<file path="src/rtl/booth_mult_seq_if.sv">
// Operand/product handshake bundle for the sequential radix-4 Booth multiplier.
// The master drives operands and out_ready; the slave (the multiplier) answers.
interface booth_mult_seq_if #(
  parameter int N = 28,
  parameter int M = 16
);
  logic             in_valid;
  logic             in_ready;
  logic [N-1:0]     in_b;
  logic [M-1:0]     in_a;
  logic             out_valid;
  logic             out_ready;
  logic [N+M-1:0]   out_p;
  logic             busy;

  modport master (
    output in_valid, in_b, in_a, out_ready,
    input  in_ready, out_valid, out_p, busy
  );

  modport slave (
    input  in_valid, in_b, in_a, out_ready,
    output in_ready, out_valid, out_p, busy
  );
endinterface

</file>
<file path="src/rtl/booth_mult_seq.sv">
// Sequential signed multiplier: radix-4 Booth recoding of in_a, G groups retired
// per BUSY cycle, full-width (N+M) product held in DONE until downstream takes it.
module booth_mult_seq #(
  parameter int N = 28,
  parameter int M = 16,
  parameter int G = 1
) (
  input  logic            clk,
  input  logic            rst_n,
  booth_mult_seq_if.slave bus
);
  localparam int W  = N + M;
  localparam int NC = M / (2 * G);
  localparam int CW = (NC > 1) ? $clog2(NC) : 1;
  localparam int IW = $clog2(M);

  typedef enum logic [1:0] {
    IDLE = 2'd0,
    BUSY = 2'd1,
    DONE = 2'd2
  } state_t;

  state_t          state_r;
  state_t          state_s;
  logic [W-1:0]    b_r;
  logic [M:0]      a_r;
  logic [W-1:0]    acc_r;
  logic [W-1:0]    acc_s;
  logic [CW-1:0]   cnt_r;
  logic [W-1:0]    p_r;
  logic            in_ready_r;
  logic            out_valid_r;
  logic            busy_r;
  logic            last_s;
  logic [IW-1:0]   idx_s  [G];
  logic [N+1:0]    pp_s   [G];
  logic [W-1:0]    term_s [G];

  // Recode one 3-bit group into an N+2 bit signed term; the extra two bits
  // keep -2b exact when b is the most negative multiplicand.
  function automatic logic [N+1:0] booth_pp(input logic [2:0] grp, input logic [N-1:0] b);
    logic [N+1:0] b1;
    logic [N+1:0] b2;
    b1 = {{2{b[N-1]}}, b};
    b2 = {b[N-1], b, 1'b0};
    case (grp)
      3'b001, 3'b010: booth_pp = b1;
      3'b011:         booth_pp = b2;
      3'b100:         booth_pp = -b2;
      3'b101, 3'b110: booth_pp = -b1;
      default:        booth_pp = {(N+2){1'b0}};
    endcase
  endfunction

  assign last_s = (cnt_r == CW'(NC - 1));

  // Partial products for the G groups retired this cycle, weighted by 4^i.
  always_comb begin
    acc_s = acc_r;
    for (int g = 0; g < G; g++) begin
      idx_s[g]  = IW'(cnt_r) * IW'(G) + IW'(g);
      pp_s[g]   = booth_pp(a_r[{idx_s[g], 1'b0} +: 3], b_r[N-1:0]);
      term_s[g] = {{(M-2){pp_s[g][N+1]}}, pp_s[g]} << {idx_s[g], 1'b0};
      acc_s     = acc_s + term_s[g];
    end
  end

  // Next-state decode for the IDLE/BUSY/DONE handshake sequence.
  always_comb begin
    state_s = state_r;
    case (state_r)
      IDLE: begin
        if (bus.in_valid) begin
          state_s = BUSY;
        end else begin
          state_s = IDLE;
        end
      end
      BUSY: begin
        if (last_s) begin
          state_s = DONE;
        end else begin
          state_s = BUSY;
        end
      end
      DONE: begin
        if (bus.out_ready) begin
          state_s = IDLE;
        end else begin
          state_s = DONE;
        end
      end
      default: state_s = IDLE;
    endcase
  end

  // State register with registered status flags decoded from the next state.
  always_ff @(posedge clk or negedge rst_n) begin
    if (!rst_n) begin
      state_r     <= IDLE;
      in_ready_r  <= 1'b1;
      out_valid_r <= 1'b0;
      busy_r      <= 1'b0;
    end else begin
      state_r     <= state_s;
      in_ready_r  <= (state_s == IDLE);
      out_valid_r <= (state_s == DONE);
      busy_r      <= (state_s == BUSY);
    end
  end

  // Operand capture, accumulation and product hold.
  always_ff @(posedge clk or negedge rst_n) begin
    if (!rst_n) begin
      b_r   <= {W{1'b0}};
      a_r   <= {(M+1){1'b0}};
      acc_r <= {W{1'b0}};
      cnt_r <= {CW{1'b0}};
      p_r   <= {W{1'b0}};
    end else begin
      case (state_r)
        IDLE: begin
          if (bus.in_valid) begin
            b_r   <= {{M{bus.in_b[N-1]}}, bus.in_b};
            a_r   <= {bus.in_a, 1'b0};
            acc_r <= {W{1'b0}};
            cnt_r <= {CW{1'b0}};
          end
        end
        BUSY: begin
          acc_r <= acc_s;
          if (last_s) begin
            p_r <= acc_s;
          end else begin
            cnt_r <= cnt_r + CW'(1);
          end
        end
        DONE: begin
          p_r <= p_r;
        end
        default: begin
          acc_r <= {W{1'b0}};
          cnt_r <= {CW{1'b0}};
        end
      endcase
    end
  end

  assign bus.in_ready  = in_ready_r;
  assign bus.out_valid = out_valid_r;
  assign bus.busy      = busy_r;
  assign bus.out_p     = p_r;

endmodule

</file>
<file path="src/flat_wrapper.sv">
// flat-port wrapper written by rule: the top's interface ports become plain ports
module booth_mult_seq_flat 
#(
  parameter int N = 28,
  parameter int M = 16,
  parameter int G = 1
)
  (clk, rst_n, bus_in_valid, bus_in_b, bus_in_a, bus_out_ready, bus_in_ready, bus_out_valid, bus_out_p, bus_busy);
  booth_mult_seq_if #(.N(N), .M(M)) bus_i ();
  input  logic clk;
  input  logic rst_n;
  input wire logic [$bits(bus_i.in_valid)-1:0] bus_in_valid;
  input wire logic [$bits(bus_i.in_b)-1:0] bus_in_b;
  input wire logic [$bits(bus_i.in_a)-1:0] bus_in_a;
  input wire logic [$bits(bus_i.out_ready)-1:0] bus_out_ready;
  output wire logic [$bits(bus_i.in_ready)-1:0] bus_in_ready;
  output wire logic [$bits(bus_i.out_valid)-1:0] bus_out_valid;
  output wire logic [$bits(bus_i.out_p)-1:0] bus_out_p;
  output wire logic [$bits(bus_i.busy)-1:0] bus_busy;
  assign bus_i.in_valid = bus_in_valid;
  assign bus_i.in_b = bus_in_b;
  assign bus_i.in_a = bus_in_a;
  assign bus_i.out_ready = bus_out_ready;
  assign bus_in_ready = bus_i.in_ready;
  assign bus_out_valid = bus_i.out_valid;
  assign bus_out_p = bus_i.out_p;
  assign bus_busy = bus_i.busy;
  booth_mult_seq #(.N(N), .M(M), .G(G)) u_core (.clk(clk), .rst_n(rst_n), .bus(bus_i));
endmodule
</file>
<file path="config.mk">
export PLATFORM = asap7
export DESIGN_NAME = booth_mult_seq_flat
export DESIGN_NICKNAME = d
export VERILOG_FILES = /design/src/rtl/booth_mult_seq_if.sv /design/src/rtl/booth_mult_seq.sv /design/src/flat_wrapper.sv
export SDC_FILE = /design/constraint.sdc
export NUM_CORES = 1
export LEC_CHECK = 0
export BUFFER_PORTS_ARGS = -buffer_cell BUFx2_ASAP7_75t_R
export CORE_ASPECT_RATIO = 0.5
export CORE_MARGIN = 1.5
export CORE_UTILIZATION = 30
export CORNER = TC
export DETAILED_ROUTE_END_ITERATION = 10
export PLACE_DENSITY = 0.48
export RECOVER_POWER = 25
export SYNTH_ARGS = -nofsm -noshare
export SYNTH_HDL_FRONTEND = slang
export SYNTH_SLANG_ARGS = --single-unit
</file>
<file path="constraint.sdc">
# times in ps, capacitances in fF
create_clock -name clk -period 675 [get_ports clk]
set_input_delay 67.5 -clock clk [delete_from_list [all_inputs] [get_ports clk]]
set_output_delay 67.5 -clock clk [all_outputs]
set_load 1 [all_outputs]
</file>
Word-level counts from Yosys, hierarchy flattened --
Cells that the tools add are included.
Storage, ports and cells: flip-flop bits (word level) 140, input port bits 48, output and inout port bits 47, logic and storage cells 47
Operators by class: add/subtract/negate cells 4, eq/ne operators 13, shift-type cells 2, multiplexer cells 10, bitwise logic cells 1, reductions and logical operators 8
Operator list (number):
- 44-bit one-hot mux with 3 select lines | 1
- 30-bit one-hot mux with 4 select lines | 1
- 30-bit negator | 2
- 44-bit adder | 1
- 44-bit 2-to-1 mux | 1
- 44-bit by 4-bit left shift with 44-bit output | 1
- 17-bit by 5-bit variable part select with 3-bit output | 1
- 3-bit equality test, second input constant | 4
- 3-bit one-hot mux with 3 select lines | 1
- 3-bit by 2-bit equality test with 1-bit output, second input constant | 2
- 3-bit 2-to-1 mux | 2
- 2-bit one-hot mux with 3 select lines | 1
- 2-bit AND reduction | 3
- 2-bit by 1-bit equality test with 1-bit output, second input constant | 2
- 2-bit equality test, second input constant | 2
- 2-bit zero test | 2
- 2-bit 2-to-1 mux | 2
- 2-bit inequality test, second input constant | 2
- 2-bit OR reduction | 2
- 3-bit by 1-bit adder with 3-bit output, second input constant | 1
- 3-bit by 1-bit equality test with 1-bit output, second input constant | 1
- 3-bit AND reduction | 1
- 1-bit 2-to-1 mux | 1
- 1-bit inverter | 1

Depth between registers and ports, before layout --
Gate-level depths: netlist of the first run.
depth in word-level cells 7, depth in mapped cells 21, gate-level depth less buffers 19

Least setup slack after synthesis of the first run --
OpenSTA, ideal clock, no wires.
path kind register -> register, start point register u_core.cnt_r[2], end point register u_core.acc_r[34], library setup time 26.8 ps, data arrival time 681.4 ps, data required time 648.2 ps, slack -33.2 ps, cell stages (with the launch flop) 20, buffers on the path 2, period minus slack after synthesis 708.2 ps, path through DFFASRHQNx1 -> INVx2 -> AND2x4 -> BUFx4f -> AO21x1 -> BUFx2 -> OA21x2 -> OAI22x1 -> AOI221x1 -> AO22x1 -> AO22x1 -> AO31x2 -> OR5x1 -> OR5x1 -> OA22x2 -> OA211x2 -> OR2x2 -> OA21x2 -> XNOR2x1 -> OAI22x1
On the way: word-level cells in the longest chain between the ends 7, elaborated cells on any way between the ends 13, those cells by class 1 x add/sub; 6 x eq/ne; 2 x shift; 2 x mux; 2 x reduce/logical
Ends and longest elaborated chain:
- start: declaration | line booth_mult_seq.sv:29 | logic [CW-1:0] cnt_r;
- start signal: assignment | line booth_mult_seq.sv:118 | cnt_r <= {CW{1'b0}};
- start signal: assignment | line booth_mult_seq.sv:127 | cnt_r <= {CW{1'b0}};
- start signal: assignment | line booth_mult_seq.sv:135 | cnt_r <= cnt_r + CW'(1);
- 17-bit by 5-bit variable part select with 3-bit output | line booth_mult_seq.sv:62 | pp_s[g] = booth_pp(a_r[{idx_s[g], 1'b0} +: 3], b_r[N-1:0]);
- 3-bit equality test (tied with other cells) | line booth_mult_seq.sv:46 | case (grp)
- 2-bit OR reduction | line booth_mult_seq.sv:46
- 30-bit one-hot mux with 4 select lines | line booth_mult_seq.sv:46
- 44-bit by 4-bit left shift with 44-bit output (*) | line booth_mult_seq.sv:63 | term_s[g] = {{(M-2){pp_s[g][N+1]}}, pp_s[g]} << {idx_s[g], 1'b0};
- 44-bit adder (*) | line booth_mult_seq.sv:64 | acc_s = acc_s + term_s[g];
- 44-bit one-hot mux with 3 select lines (*) | line booth_mult_seq.sv:121 | case (state_r)
- end signal: assignment | line booth_mult_seq.sv:117 | acc_r <= {W{1'b0}};
- end signal: assignment | line booth_mult_seq.sv:126 | acc_r <= {W{1'b0}};
- end signal: assignment | line booth_mult_seq.sv:131 | acc_r <= acc_s;
- end: declaration | line booth_mult_seq.sv:27 | logic [W-1:0] acc_r;
Mark *: on every way between the ends. The rest lies on a longest branch, timed or not. A chain may end at the register's enable or synchronous reset.

Worst setup path after layout of the first run --
start point register u_core.cnt_r[0], end point register u_core.acc_r[34]
The elaborated chain is that of the path after synthesis.

==> results of run 1 <==
[per-layer routing]
layer | track usage (%) | vias up
M7 | 0 | -
M5 | 1.241 | 0
M3 | 16.39 | 866
M1 | - | 7238
M6 | 0 | 0
M4 | 1.664 | 102
M2 | 22.86 | 11027
[metrics by stage]
stage / setup WS, ps / TNS [ps] / instance area (µm²) / hold WS [ps]
4_1_cts: -46.75 / -1794 / 276.4 / 0.3359
2_1_floorplan: -20.92 / -168.5 / 226.0 / 40.83
6_report: -46.51 / -1661 / 280.4 / 6.874
3_5_place_dp: -46.85 / -1462 / 263.4 / 57.46
5_1_grt: -66.53 / -3024 / 280.4 / 2.108
3_3_place_gp: -43.24 / -1279 / 263.4 / 57.36
[registers in the layout, summed over array words and instances, names as in the netlist]
signal	flops
u_core.bus.in_ready	1
u_core.bus.out_valid	1
u_core.bus.out_p	44
u_core.state_r	1
u_core.cnt_r	3
u_core.a_r	16
u_core.b_r	28
u_core.acc_r	44
[cells by family after synthesis]
logic type / count (synthesis)
xor gates and xnor gates: 96
DFF: 138
other: 1
AOI/OAI and AO/OA: 601
adders and majority gates: 17
and+or+nand+nor: 606
buffers and inverters: 224
[worst max-delay path: cells and delay by family (launching register included)]
kind,cells,cell delay [ps]
AOI/OAI and AO/OA,9,277
and+or+nand+nor,6,229
DFF,1,74
buffers and inverters,4,82
xor gates and xnor gates,1,25
[placed cells by master (no fill, tap or decap), drive strengths merged, types with 80 or more instances in the layout]
cell	n
AND2	108
AND3	80
AO21	138
BUF	568
DFFASRHQN	138
INV	117
NAND2	104
NOR2	87
OA21	98
OR3	95
TIEHI	138
[final cells by class]
type                            instances  area, µm²
Clock buffer                           17      5.307
Clock inverter                         15      3.178
Fill cell                            3737      441.1
Inverter                              109      4.811
Multi-Input combinational cell       1322      155.0
Sequential cell                       138      52.31
Tap cell                              176      5.132
Tie cell                              138      6.036
Timing Repair Buffer                  551      48.70
[what timing repair did]
action | 4_1_cts | 5_1_grt
endpoints found under the hold margin | 45 | 0
hold buffers | 43 | 0
pin swaps | 8 | 78
setup buffers | 9 | 31
cloned | 0 | 3
gates resized for setup | 17 | 20
endpoints found under the setup margin | 60 | 65
[final timing paths]
kind / endpoint / startpoint / cells past startpoint / slack [ps]
max reg2reg: u_core.acc_r[34] / u_core.cnt_r[0] / 20 / -47
max in group asynchronous: u_core.b_r[0] / rst_n / 3 / 423
min: u_core.b_r[19] / bus_in_b[19] / 2 / 7
min reg2reg: u_core.bus.out_p[6] / u_core.bus.out_p[6] / 1 / 57
max: u_core.acc_r[34] / u_core.cnt_r[0] / 20 / -47
min in group asynchronous: u_core.bus.out_p[41] / rst_n / 2 / 29
==> key figures, run 1 <==
Critical path
  – WP data arrival: 776 ps
  – Kind of critical path: flop to flop
  – CP Capture Type: flop
  – Worst Setup Start Kind: flop
  – WP data required: 729 ps
  – Crit path max-delay cell type: DFFASRHQNx1
  – Crit-path max cell delay: 74 ps
  – Crit-path max FO: 6
  – Most used cell along the critical path: OA211x2
  – CP Cell Sequence: INVx2, OA211x2, OR3x2, BUFx6f, AO22x2, BUFx6f, OR3x1, OA211x2, AOI221x1, OR2x2, BUFx3, OAI22x1, OR4x1, OR5x1, OA22x2, OA211x2, OR2x2, OA21x2, XNOR2x1, OAI22x1

Clock tree
  – Max H-tree Level: 4
  – CTS buffer count: 17
  – Clk Latency, worst-skew pair: 84 ps
  – Sink Count: 138
  – Clock Tree Root: BUFx8
  – Worst-path clk slew: 15 ps
  – CTS tree: built
  – Clk buf depth: 2

Final layout
  – Diodes inserted: 0
  – Final nets: 2326
  – Share of cells above drive strength 1: 48.95%
  – Final cell count without fillers: 2466
  – Final Core Density: 38.87%
  – Area grow syn2layout: 28.04%

Yosys
  – Most frequent cells after synthesis: DFFASRHQNx1, AO21x1, INVx1, AND2x2, NAND2x1
  – Syn. warnings: 1
  – Synth top area share: 23.88%
  – Synth Cell Area: 219.0 µm²
  – Synth top area cells: DFFASRHQNx1, AO21x1, XNOR2x2
  – Area share of xor/xnor cells in the synthesized design: 7.082%
  – Gate Count Post-Synth: 1683
  – Ys async rst share: 100.0%
  – Post-synthesis simple-gate area fraction: 26.35%
  – Cell with the most instances after synthesis: DFFASRHQNx1
  – Register area share after synthesis: 23.88%
  – Synth cell types: 53
  – #FFs+latches synth: 138
  – Post-synthesis adder-cell area fraction: 1.052%
  – Largest family of logic cells by synthesized area: compound AO/OA/AOI/OAI gates
  – Most used flip-flop cell after synthesis: DFFASRHQNx1
  – Compound-Gate Fraction of Synth Area: 35.21%
  – Area leader, netlist: DFFASRHQNx1
  – Mean post-synth cell area: 0.1301 µm²

Place
  – Number of buffer cells added on primary ports: 94
  – Detail Placement HPWL: 5339 µm
  – Placed Cells incl. Taps: 2348
  – Routability congestion estimate: 0.5834

Routing
  – Wire length per cell: 2.732 µm
  – Routed Antenna Nets: 0
  – DR vias/cell: 7.799
  – M4 routed WL: 431 µm
  – Total number of vias: 19233
  – WL M2: 3116 µm
  – M3 Wirelength: 3092 µm
  – Residual DRC count: 0
  – Highest routed metal layer: M5
  – Detailed Routing Iterations Pass 1: 4
  – Detailed Route Iter0 Violations: 406
  – Routed wire length: 6738 µm

Floorplanning
  – Row cnt: 70
  – Die Wd: 41.21 µm
  – Area of the die: 911.1 µm²
  – CORE AREA: 721.6 µm²
  – Ports: 95
  – Die height: 22.11 µm
  – Starting Density: 30.36%

Run status
  – Status: finished with violations
  – Violated checks: slew limit, setup timing

Timing
  – Worst-margin pin slew: 328.5 ps
  – Setup ws final: -46.51 ps
  – Slew Limit Fails: 19
  – Final Hold Viols: 0
  – Rel. slew slack: -2.642%
  – Final period utilization: 106.9%
  – Fmax: 1386 MHz
  – Fin crit period: 721.5 ps
  – RSZ-0062 raised after global routing: yes
  – Clock skew: 9.258 ps
  – # setup viols final: 60

Global routing
  – Gr ovfl total: 0
  – GRT Util Overall: 8.669%
  – First-pass GRT wire length: 9804 µm
  – Number of global-route vias before repair: 16504
  – Largest net degree at the start of global routing: 76

Worst hold path
  – Min-delay worst type: input port to flop

Flow run
  – Max-cap viol count: 0
Power of run 1 is not shown: default switching activity piles up to over one toggle a cycle in this logic, so the estimate is an artifact.
==> inputs of run 2 (changes only) <==
==> constraint.sdc (replaced) <==
# times in ps, capacitances in fF
create_clock -name clk -period 675 [get_ports clk]
set_input_delay 33.75 -clock clk [delete_from_list [all_inputs] [get_ports clk]]
set_output_delay 33.75 -clock clk [all_outputs]
set_load 1 [all_outputs]
==> run 2 against run 1 <==
  * The run still ends with slew limit, setup timing unresolved
  * Design area is 3.4% higher
  * Fmax is 0.87% lower
  * Clock skew is 0.25 ps lower
  * Core utilization is 1.3 points higher
  * Register-to-register slack worse by 6 ps
  * Cell count is 4.5% higher
==> key figures, run 2 (same netlist as run 1, synthesis figures left out) <==
Run status
  – Status: finished with violations
  – Violated checks: slew limit, setup timing

Critical path
  – Worst Setup Start Kind: flop
  – Worst r2r src: u_core.cnt_r[0]
  – WP data required: 727 ps
  – WP data arrival: 780 ps
  – Crit-path max FO: 7
  – CP Capture Type: flop
  – Kind of critical path: flop to flop
  – R2R setup slack: -53 ps
  – Capturing point of the worst reg2reg path: u_core.acc_r[34]
  – R2R depth: 21

Global routing
  – Gr ovfl total: 0
  – Largest net degree at the start of global routing: 76
  – GRT Util Overall: 8.943%
  – First-pass GRT wire length: 10090 µm
  – Number of global-route vias before repair: 17180

Worst hold path
  – Hold endpoint: u_core.b_r[7]
  – Min-delay worst type: input port to flop
  – Hold Path Stages: 4
  – Hold path start: bus_in_b[7]

Routing
  – Routed wire length: 6911 µm
  – Residual DRC count: 0
  – Detailed Route Iter0 Violations: 505
  – Wire length per cell: 2.683 µm
  – Routed Antenna Nets: 0
  – Total number of vias: 19821
  – DR vias/cell: 7.694
  – Detailed Routing Iterations Pass 1: 5

Clock tree
  – Clk buf depth: 2
  – Worst-path clk slew: 16 ps
  – CTS buffer count: 17
  – CTS tree: built
  – Max H-tree Level: 4
  – Clock Tree Root: BUFx8
  – Clk Latency, worst-skew pair: 84 ps
  – Sink Count: 138

Flow run
  – Max-cap viol count: 0

Timing
  – Fin crit period: 727.9 ps
  – Clock skew: 9.008 ps
  – Post-Route Setup TNS: -1562 ps
  – Slew Limit Fails: 17
  – Final period utilization: 107.8%
  – Fmax: 1374 MHz
  – Rel. slew slack: -1.523%
  – Setup ws final: -52.87 ps
  – Worst-margin pin slew: 324.9 ps
  – RSZ-0062 raised after global routing: yes
  – # setup viols final: 59
  – Hold_ws: 5.924 ps
  – Final Hold Viols: 0

Floorplanning
  – Die Wd: 41.21 µm
  – Area of the die: 911.1 µm²
  – Ports: 95
  – Row cnt: 70
  – Starting Density: 30.36%
  – Die height: 22.11 µm
  – CORE AREA: 721.6 µm²

Place
  – Number of buffer cells added on primary ports: 94
  – Detail Placement HPWL: 5328 µm
  – Routability congestion estimate: 0.5857
  – Place WS: -48.09 ps

Final layout
  – Diodes inserted: 0
  – Reg area: 52.31 µm²
  – Final nets: 2436
  – Area grow syn2layout: 32.45%
  – Share of cells above drive strength 1: 51.71%
  – Most frequent cells in the layout: BUFx3, BUFx2, DFFASRHQNx1, TIEHIx1, AO21x1
  – Area of the multi-input gates: 156.4 µm²
  – Final Core Density: 40.21%
  – Fill count: 3764
  – Most common cell after layout, fill and taps aside: BUFx3
## run 2: changes by cell type in the layout (fill, tap and decap cells not counted), moves of 3 or more
cell | before | now
AND2x2 | 90 | 87
BUFx2 | 138 | 228
BUFx6f | 43 | 53
AND5x2 | 9 | 12
CKINVDCx5p33 | 3 | 0
BUFx8 | 1 | 4
AND2x4 | 18 | 21
AO22x2 | 12 | 16
AO22x1 | 9 | 5
AND5x1 | 8 | 5
BUFx4f | 0 | 3
## run 2: worst max-delay path by stage
stage,startpoint,end,slack [ps]
floorplan,u_core.cnt_r[0],u_core.acc_r[34],-21
global placement,u_core.cnt_r[0],u_core.acc_r[41],-44
detailed placement,u_core.cnt_r[0],u_core.acc_r[41],-48
CTS,u_core.cnt_r[0],u_core.acc_r[34],-47
global route,u_core.cnt_r[0],u_core.acc_r[34],-67
finish,u_core.cnt_r[0],u_core.acc_r[34],-53
## run 2: routing by layer
layer,GRT usage [%],wire (µm),vias up
M2,22.94,3129,11322
M6,0,0,0
M1,-,-,7460
M5,1.378,122,0
M7,0,0,-
M4,1.959,467,113
M3,17.19,3191,926
## run 2: cell type report
| cell class | instances | area share [%] |
|---|---|---|
| Sequential cell | 138 | 18.03 |
| Timing Repair Buffer | 659 | 19.95 |
| Multi-Input combinational cell | 1324 | 53.90 |
| Tap cell | 176 | 1.769 |
| Inverter | 109 | 1.658 |
| Clock inverter | 12 | 0.5980 |
| Clock buffer | 20 | 2.010 |
| Tie cell | 138 | 2.081 |
## run 2: repair_timing
item                       4_1_cts  5_1_grt
cloned                           8        0
setup endpoints to repair       60       64
pin swaps                       88       53
setup buffers                   45       13
hold buffers                   131        0
resized for setup               59       13
hold endpoints to repair        84        0
## run 2: worst max-delay path: stages, from the launching register on
cell and delay (ps):
DFFASRHQNx1 77, BUFx6f 32, AND2x4 20, AO21x1 26
AOI22x1 34, BUFx3 29, AO22x2 26, BUFx6f 21
BUFx6f 16, AOI211x1 11, AO221x1 45, OA211x2 38
OR2x2 29, AO22x2 30, OR4x1 41, OR5x1 48
OA22x2 31, OA211x2 42, OR2x2 30, OA21x2 27
XNOR2x1 24, OAI22x1 16
## run 2: through the flow
| step | cells | instance area [µm²] |
|---|---|---|
| after global routing | 2576 | 290.1 |
| final | 2576 | 290.1 |
| after CTS | 2564 | 288.4 |
| after floorplan | 1820 | 226.0 |
| after global placement | 2348 | 263.4 |
| after detailed placement | 2348 | 263.4 |
Power of run 2 is left out for the same reason.
==> inputs of run 3 (changes only) <==
ABC_AREA = 1   (was not set)
==> run 3 against run 2 <==
  * Highest routed layer unchanged
  * Design area rose by 8.5%
  * Critical path depth is 6 higher
  * First-iteration DRC count down 45%
  * Via count grew 3.7%
  * The flow finishes with violations (setup timing)
  * Critical endpoint is now u_core.bus.out_p[19]
  * Critical path type unchanged
==> key figures, run 3 <==
Timing
  – Fin crit period: 686.1 ps
  – # setup viols final: 26
  – Setup ws final: -11.09 ps
  – Clock skew: 8.294 ps
  – Hold_ws: 10.57 ps
  – Slew Limit Fails: 0
  – Final Hold Viols: 0
  – RSZ-0062 raised after global routing: yes
  – Rel. slew slack: 11.91%
  – Fmax: 1458 MHz
  – Worst-margin pin slew: 281.9 ps
  – Post-Route Setup TNS: -89.94 ps
  – Final period utilization: 101.6%

Routing
  – Detailed Routing Iterations Pass 1: 4
  – Routed Antenna Nets: 0
  – Wire length per cell: 2.349 µm
  – Routed wire length: 7007 µm
  – DR vias/cell: 6.888
  – Residual DRC count: 0
  – Total number of vias: 20547
  – Detailed Route Iter0 Violations: 276

Floorplanning
  – Starting Density: 30.26%
  – Die Wd: 43.81 µm
  – CORE AREA: 825.6 µm²
  – Area of the die: 1026 µm²
  – Ports: 95
  – Die height: 23.41 µm
  – Row cnt: 75

Global routing
  – Number of global-route vias before repair: 17892
  – Gr ovfl total: 0
  – Largest net degree at the start of global routing: 60
  – GRT Util Overall: 8.218%
  – First-pass GRT wire length: 10440 µm

Yosys
  – Mean post-synth cell area: 0.1179 µm²
  – Synth Cell Area: 249.9 µm²
  – Most used flip-flop cell after synthesis: DFFASRHQNx1
  – Ys async rst share: 100.0%
  – Cell with the most instances after synthesis: OAI21x1
  – Synth top area cells: DFFASRHQNx1, OAI21x1, AOI21x1
  – Syn. warnings: 1
  – Area leader, netlist: DFFASRHQNx1
  – Synth cell types: 41
  – Most frequent cells after synthesis: OAI21x1, AOI21x1, NOR2x1, INVx1, NAND2x1
  – Synth top area share: 20.94%
  – #FFs+latches synth: 138
  – Gate Count Post-Synth: 2119
  – Register area share after synthesis: 20.94%

Clock tree
  – Max H-tree Level: 4
  – CTS buffer count: 17
  – Worst-path clk slew: 14 ps
  – CTS tree: built
  – Clk buf depth: 2
  – Sink Count: 138
  – Clock Tree Root: BUFx8
  – Clk Latency, worst-skew pair: 86 ps

Flow run
  – Max-cap viol count: 0

Final layout
  – Diodes inserted: 0
  – Share of cells above drive strength 1: 33.09%
  – Final nets: 2831
  – Most frequent cells in the layout: BUFx3, OAI21x1, AOI21x1
  – Area grow syn2layout: 25.97%
  – Most common cell after layout, fill and taps aside: BUFx3

Critical path
  – Kind of critical path: flop to flop
  – WP data arrival: 760 ps
  – CP Capture Type: flop
  – Worst r2r src: u_core.cnt_r[0]
  – Crit-path max FO: 7
  – Critical path launch point: u_core.cnt_r[0]
  – Worst Setup Start Kind: flop
  – WP data required: 749 ps

Place
  – Number of buffer cells added on primary ports: 94
  – Routability congestion estimate: 0.5833
  – Detail Placement HPWL: 5732 µm

Worst hold path
  – Min-delay worst type: input port to flop
  – Hold path start: bus_out_ready

Run status
  – Violated checks: setup timing
  – Status: finished with violations
==> run 3: changes by cell type in the layout (fill, tap and decap cells not counted), sizes merged, moves of 50 or more <==
cell | previous run | this run
AOI21 | 39 | 301
BUF | 679 | 629
AND2 | 108 | 35
NAND2 | 104 | 274
OA21 | 98 | 13
INV | 119 | 308
AND3 | 80 | 13
NOR2 | 87 | 308
XOR2 | 20 | 78
XNOR2 | 77 | 6
OR3 | 95 | 7
OAI21 | 39 | 311
==> run 3: worst paths after layout <==
check	slack, ps	cells past startpoint	endpoint
worst max-delay path	-11	27	u_core.bus.out_p[19]
worst min-delay path	11	5	u_core.bus.out_valid
worst max register to register	-11	27	u_core.bus.out_p[19]
worst min register to register	65	1	u_core.acc_r[19]
max in group asynchronous	536	5	u_core.acc_r[35]
min in group asynchronous	27	5	u_core.bus.in_ready
==> run 3: cells by family after synthesis <==
| family | Yosys count | share of synthesized area (%) |
|---|---|---|
| compound gates | 761 | 34.53 |
| simple gates | 729 | 29.29 |
| buf+inv | 403 | 9.622 |
| flops | 138 | 20.94 |
| xor+xnor | 84 | 5.409 |
| fa+ha+maj | 3 | 0.1867 |
| other cells | 1 | 0.01751 |
==> run 3: stage by stage <==
step / cell area [µm²] / setup slack, ps / std cells / util (%)
global placement: 286.8 / -12.50 / 2745 / 34.74
floorplan: 255.9 / 37.19 / 2256 / -
global route: 314.8 / -38.96 / 2983 / 38.12
detailed placement: 286.8 / -15.46 / 2745 / 34.74
CTS: 306.5 / -1.185 / 2928 / 37.13
finish: 314.8 / -11.09 / 2983 / 38.12
==> run 3: critical path, stage by stage (launching register included) <==
cell and delay, ps:
DFFASRHQNx1 74, BUFx6f 31, INVx8 11, BUFx3 21, NAND2x1 11, AOI21x1 12, OAI21x1 20, NAND2x2 14
BUFx6f 21, NAND2x2 15, AOI21x1 22, BUFx10 34, BUFx6f 19, AOI22x1 23, AOI21x1 20, OAI21x1 23
AOI21x1 24, OAI21x1 35, BUFx3 28, AOI21x1 14, INVx1 14, OAI21x1 17, AOI21x1 32, NOR2x1 29
NOR2x1 20, XOR2x1 35, NOR2x1 16, AO21x2 28
==> run 3: what timing repair did <==
item | in CTS | in global routing
gates cloned | 1 | 5
setup buffers | 9 | 50
hold buffers | 141 | 0
pin swaps | 7 | 143
endpoints found under the setup margin | 48 | 57
gates resized for setup | 7 | 74
endpoints found under the hold margin | 86 | 0
==> run 3: cell type report <==
type                       count  area [µm²]
clock buffer                  17       5.307
sequential                   138       52.31
timing repair buffer         612       53.06
multi-input combinational   1577       176.2
timing repair inverter         1     0.08748
tie                          138       6.036
clock inverter                15       2.668
inverter                     297       13.65
fill                        4287       510.8
tap                          188       5.482
==> run 3: per-layer routing <==
layer,GRT usage (%),vias to the layer above,routed length [µm],share of wire [%]
M1,-,8054,-,-
M6,0,0,0,0
M5,1.423,0,124,1.8
M2,22.80,11634,3397,48
M4,1.804,97,428,6.1
M7,0,-,0,0
M3,14.28,762,3058,44
Power of run 3 is left out for the same reason.
